[src/rtl/toggle_seq.sv]
// Pulse sequencer driving the T input of a downstream toggle stage: N pulses spaced by a period.
// Define TGEN_QTRACK_EN to build the q_exp tracker that predicts the downstream Q.
module toggle_seq #(
  parameter int unsigned CW = 8
) (
  input  logic          clk,
  input  logic          reset,
  input  logic          start,
  input  logic [CW-1:0] count,
  input  logic [CW-1:0] period,
  input  logic          abort,
  output logic          T,
  output logic          busy,
  output logic          done,
  output logic [CW-1:0] remaining,
  output logic          q_exp
);

  typedef enum logic [1:0] {StIdle, StRun, StDone} state_e;

  state_e        state_q, state_d;
  logic          t_q, t_d;
  logic [CW-1:0] rem_q, rem_d;
  logic [CW-1:0] timer_q, timer_d;
  logic [CW-1:0] peff_q, peff_d;

  always_ff @(posedge clk or posedge reset) begin
    if (reset) begin
      state_q <= StIdle;
      t_q     <= 1'b0;
      rem_q   <= '0;
      timer_q <= '0;
      peff_q  <= '0;
    end else begin
      state_q <= state_d;
      t_q     <= t_d;
      rem_q   <= rem_d;
      timer_q <= timer_d;
      peff_q  <= peff_d;
    end
  end

  always_comb begin
    state_d = state_q;
    t_d     = 1'b0;
    rem_d   = rem_q;
    timer_d = timer_q;
    peff_d  = peff_q;
    unique case (state_q)
      StIdle: begin
        if (start && !abort) begin
          peff_d  = (period == '0) ? CW'(1) : period;
          rem_d   = count;
          timer_d = '0;
          state_d = (count == '0) ? StDone : StRun;
        end
      end
      StRun: begin
        // Abort outranks completion and pulse issue; remaining keeps its value.
        if (abort) begin
          state_d = StIdle;
        end else if (rem_q == '0 && timer_q == '0) begin
          state_d = StDone;
        end else if (timer_q == '0) begin
          t_d     = 1'b1;
          rem_d   = rem_q - CW'(1);
          timer_d = peff_q - CW'(1);
        end else begin
          timer_d = timer_q - CW'(1);
        end
      end
      StDone: begin
        state_d = StIdle;
      end
      default: begin
        state_d = StIdle;
      end
    endcase
  end

  assign T         = t_q;
  assign busy      = (state_q == StRun);
  assign done      = (state_q == StDone);
  assign remaining = rem_q;

`ifdef TGEN_QTRACK_EN
  logic q_q;

  always_ff @(posedge clk or posedge reset) begin
    if (reset) begin
      q_q <= 1'b0;
    end else if (t_q) begin
      q_q <= ~q_q;
    end
  end

  assign q_exp = q_q;
`else
  assign q_exp = 1'b0;
`endif

endmodule

[config.mk]
export PLATFORM = ihp-sg13g2
export DESIGN_NAME = toggle_seq
export DESIGN_NICKNAME = d
export VERILOG_FILES = /design/src/rtl/toggle_seq.sv
export SDC_FILE = /design/constraint.sdc
export NUM_CORES = 1
export LEC_CHECK = 0
export BUFFER_PORTS_ARGS = -buffer_cell sg13g2_buf_2
export CORE_MARGIN = 24
export CORE_UTILIZATION = 50
export CTS_BUF_LIST = sg13g2_buf_4
export DETAILED_ROUTE_END_ITERATION = 10
export GPL_TIMING_DRIVEN = 0
export HOLD_SLACK_MARGIN = 0.1
export PLACE_DENSITY = 0.8
export SYNTH_ARGS = -nofsm -noshare
export SYNTH_HDL_FRONTEND = slang
export SYNTH_SLANG_ARGS = --single-unit
export TNS_END_PERCENT = 50
[constraint.sdc]
create_clock -name clk -period 1.4 [get_ports clk]
set_input_delay 0.42 -clock clk [delete_from_list [all_inputs] [get_ports clk]]
set_output_delay 0.42 -clock clk [all_outputs]
set_load 0.005 [all_outputs]
Word-level counts from Yosys, hierarchy flattened
Index checks and enable logic that the tools add are counted.

storage, ports and cells
  register bits after elaboration = 27
  input port bits = 20

operators by class
  add/subtract/negate cells = 3
  eq/ne operators = 7
  mux-type cells = 20
  reductions and logical operators = 13

operators by type and width
  kind                 count
  $mux 8               9
  $logic_not 8->1      4
  $pmux 8 s2           2
  $sub 8x1->8 const B  3
  $mux 2               4
  $ne 2x2->1 const B   3
  $reduce_and 5->1     1
  $mux 1               4
  $pmux 2 s2           1
  $reduce_and 2->1     2
  $reduce_and 4->1     1
  $ne 3x2->1 const B   1
  $eq 2x1->1 const B   1
  $eq 2x2->1 const B   1
  $logic_and 1x1->1    2
  $logic_not 2->1      1
  $ne 2x1->1 const B   1
  $reduce_bool 2->1    1
  $logic_not 1->1      1

Depth between registers and ports, before layout
  word-level depth = 5
  mapped depth = 8
  mapped depth without buffers = 6

Least setup slack after synthesis
Ideal clock, no wire load.

  path type = register to register
  from = register timer_q[1]
  to = register rem_q[0] (netlist: remaining[0])
  library setup time = 120 ps
  data arrival time = 1220 ps
  required time = 1280 ps
  setup slack = 60 ps
  stages on the path, launching flop included = 7
  path buffers = 1
  cell sequence = dfrbpq_1 buf_8 nor4_2 nand4_1 o21ai_1 mux2_2 nand2b_1

between the ends
  cells in the longest elaborated chain, start to end = 4
  elaborated cells on any way between the ends = 5
  classes of those cells = eq/ne: 2; reduce/logical: 3

RTL lines
  item                                 line    RTL
  from (decl)                          24      logic [CW-1:0] timer_q, timer_d;
  from (signal assigned)               38      timer_q <= timer_d;
  $logic_not 8->1 *                    62, 64
  $logic_and 1x1->1                    62      end else if (rem_q == '0 && timer_q == '0) begin
  $ne 2x2->1 (no source line)          n/a
  $reduce_and 5->1 (no source line) *  n/a
  to (signal assigned)                 37      rem_q <= rem_d;
  to (decl)                            23      logic [CW-1:0] rem_q, rem_d;

Mark *: on every way between the ends. The rest lies on a longest branch, timed or not.
A chain may end at the register's enable or synchronous reset.

Worst setup path in the final report
  from = register state_q[1]
  to = output busy

between the ends
  cells in the longest elaborated chain, start to end = 1

RTL lines
  item                    line  RTL
  from (decl)             21    state_e state_q, state_d;
  from (signal assigned)  29    state_q <= StIdle;
  from (signal assigned)  35    state_q <= state_d;
  $eq 2x1->1              82    assign busy = (state_q == StRun);
  to (decl)               13    output logic busy,

No other way between the ends.

==> qor.yml <==
outcome:
  status: "completed"
logic_synthesis:
  post_synth_inst_count: 179
  synthDistinctLibCells: 29
  yosys_most_used_dff: "dfrbpq_1"
  ys_warn_count: 1
  synth_seq_cells: 27
  synth_seq_area_share_pct: 45.9
  syn-num-nets: 199
  netlist_area_sq_mm: 0.00288
  avgSynthCellArea_sq_um: 16.1
worst_setup_path:
  cp_data_arrival_time_ns: 0.92
  critPathMaxFanout: 8
  path_class: "reg -> out"
  required_ns: 0.98
  critPathTopFamily: "buffers and inverters"
  crit_path_start_kind: "flop"
  regToRegSetupSlack_ns: 0.07
  r2r_cells: 9
  path_buf_inv: 5
  crit_cells: 6
  critPathSlowestCell: "dfrbpq_2"
  crit-reg2reg-launch: "timer_q[1]$_DFFE_PP0P_"
  cp-end-kind: "primary output"
  path_cells: "nand2b_2 > buf_8 > inv_4 > buf_2 > buf_8 > buf_2"
  reg2reg_to: "remaining[3]$_DFFE_PP0P_"
  critPathMaxStageDelay_ns: 0.20
die:
  die_w_um: 124
  start_util_pct: 52.9
  tap_cells: 0
  row_count: 19
  ios: 32
  core_sq_mm: 0.00545
  die-area_sq_mm: 0.0154
  die_y_um: 124
pwr:
  p_sw_share_pct: 29.0
  ir_drop_mv: 11.0
  power_switching_w: 0.000836
  powerDensity_mw_per_mm2: 831
  comb_power_share_pct: 33.0
  cellLeakagePower_nw: 143
  p_int_w: 0.00205
  seqPwrFrac_pct: 57.0
  clockPowerShare_pct: 10.0
detailed_routing:
  vias: 1473
  via_per_inst: 6.29
  first_pass_iters: 4
  drt-metal2-wl_um: 2890
  ant_nets: 0
  wl_per_cell_um: 23.9
  drt-initial-drc-count: 49
  metal4_length_um: 214
  route.final.wire_length_um: 5580
  drc_errors: 0
  metal3WireLength_um: 2470
global_route:
  track_usage_pct: 4.96
  grt_pass1_wl_um: 8830
  grt_overflow_total: 0
  antenna_found_initial: 0
  grt_max_degree: 9
  grt_pass1_vias: 1492
timing:
  fin_crit_ns: 1.34
  final-setup-viol-count: 0
  grt_setup_unrepaired: "no"
  drv_fanout: 0
  min_period_over_period_pct: 95.4
  finalHoldViolations: 0
  slew_headroom_pct: 88.0
  setup_tns_ns: 0
  slew_viol_final: 0
  skew_ns: 0.00472
  tightest_slew_ns: 0.301
  fmax_ghz: 0.749
  holdWs_ns: 0.330
  finalWorstSetupSlack_ns: 0.0649
finish:
  stdcell_area_sq_mm: 0.00347
  layout_commonest_cell: "buf_2"
  drive_above_1_share_pct: 26.1
  fin_nets: 255
  antenna_cells: 0
  final_cell_mix: "buf_2, dfrbpq_1, o21ai_1, buf_1, nand3_1"
  fillerInstances: 284
  stdcell_count: 234
  area_delta_synth_final_pct: 20.3
clocking:
  cts_inserted_buffers: 5
  cts-root-buf: "buf_4"
  cts_tree: "built"
  postCtsHoldBufs: 0
  clkLatencyLatePin_ns: 0.19
  cts_buffer_depth: 2
  clkTransAtPathRegs_ns: 0.05
  htreeDepth: 2
  cts.sinks: 27
place:
  placed_cells_incl_taps: 219
  portBuffers: 30
  pre_cts_ws_ns: -0.356
  gp_congestion: 0.499
  placed_cell_area_sq_mm: 0.00323
  dp_hpwl_um: 4280
worst_hold_path:
  worstHoldStart: "peff_q[7]$_DFFE_PP0P_"
  min_path_type: "reg -> reg"
  whs_endpoint: "peff_q[7]$_DFFE_PP0P_"
  whs_path_depth: 1
run:
  cap_violations: 0
[how the worst max path moves through the flow]
stage / to / slack (ns) / start
5_1_grt: busy / 0.02 / state_q[1]$_DFFE_PP0P_
6_report: busy / 0.06 / state_q[1]$_DFFE_PP0P_
2_1_floorplan: remaining[0]$_DFFE_PP0P_ / 0.06 / timer_q[1]$_DFFE_PP0P_
4_1_cts: timer_q[3]$_DFFE_PP0P_ / 0.03 / remaining[0]$_DFFE_PP0P_
3_3_place_gp: remaining[0]$_DFFE_PP0P_ / -0.14 / timer_q[1]$_DFFE_PP0P_
3_5_place_dp: remaining[3]$_DFFE_PP0P_ / -0.36 / timer_q[6]$_DFFE_PP0P_
[worst reg2reg max path: stages, from the launching register on]
cell and delay [ns]:
dfrbpq_1 0.19, buf_8 0.08, nor4_2 0.18, nand4_1 0.19, o21ai_1 0.14, buf_2 0.11
buf_8 0.07, buf_4 0.10, o21ai_1 0.06, a22oi_1 0.09
[synthesized netlist by cell type (3+ instances only)]
cell	n	area share, %
dfrbpq_1	27	46
o21ai_1	21	6.6
nand3_1	12	3.8
nor2_1	12	3.0
nand2_1	11	2.8
nor4_1	10	3.8
a21oi_1	9	2.8
inv_1	9	1.7
mux2_1	8	5.0
nor3_1	8	2.5
a21o_1	7	3.1
nand4_1	5	1.9
a22oi_1	4	1.5
buf_1	4	1.0
nand2b_1	4	1.3
nor2b_1	4	1.3
and2_1	3	0.94
nand3b_1	3	1.3
or4_1	3	1.5
xnor2_1	3	1.5
[timing repair]
item / in CTS / in global routing
setup endpoints to repair: 17 / 10
pin swaps: 5 / 6
cloned: 0 / 0
resized for setup: 10 / 12
setup buffers: 7 / 2
[through the flow]
stage / util, % / power, W
floorplan: - / 0.00218
global placement: 57.9 / 0.00244
detailed placement: 59.3 / 0.00248
CTS: 62.3 / 0.00282
global route: 63.7 / 0.00305
finish: 63.7 / 0.00288
[kinds of logic after synthesis]
logic type / share of synthesized area [%]
buffers and inverters: 5.16
xor gates and xnor gates: 2.52
other: 0.252
and+or+nand+nor: 26.4
muxes: 5.73
AOI/OAI and AO/OA: 14.0
DFF: 45.9
[routing by layer]
metal,up-vias,track usage [%],share of wire [%]
Metal1,774,-,-
Metal3,44,7.91,44
Metal2,655,12.5,52
Metal4,0,0,3.8
Metal5,-,0,0
[layout make-up]
cell class / count / area (sq um) / area share (%)
Clock buffer: 5 / 72.6 / 2.09
Tie cell: 1 / 7.26 / 0.209
Multi-Input combinational cell: 134 / 1450 / 41.7
Inverter: 9 / 54.4 / 1.57
Sequential cell: 27 / 1330 / 38.3
Clock inverter: 1 / 5.44 / 0.157
Timing Repair Buffer: 49 / 443 / 12.8
Buffer: 8 / 111 / 3.19
[power groups by stage]
stage	registers [W]	logic (W)	clock network, W
after floorplan	0.00160	0.000586	0
after global placement	0.00164	0.000796	0
after detailed placement	0.00164	0.000839	0
after CTS	0.00163	0.000901	0.000296
after global routing	0.00168	0.00105	0.000324
final	0.00164	0.000950	0.000288
[flip-flops by register name, indices dropped and copies added, names as in the netlist]
name	cells
timer_q	8
T	1
remaining	8
peff_q	8
state_q	2
Note: power is estimated with default switching activity, not from simulation.
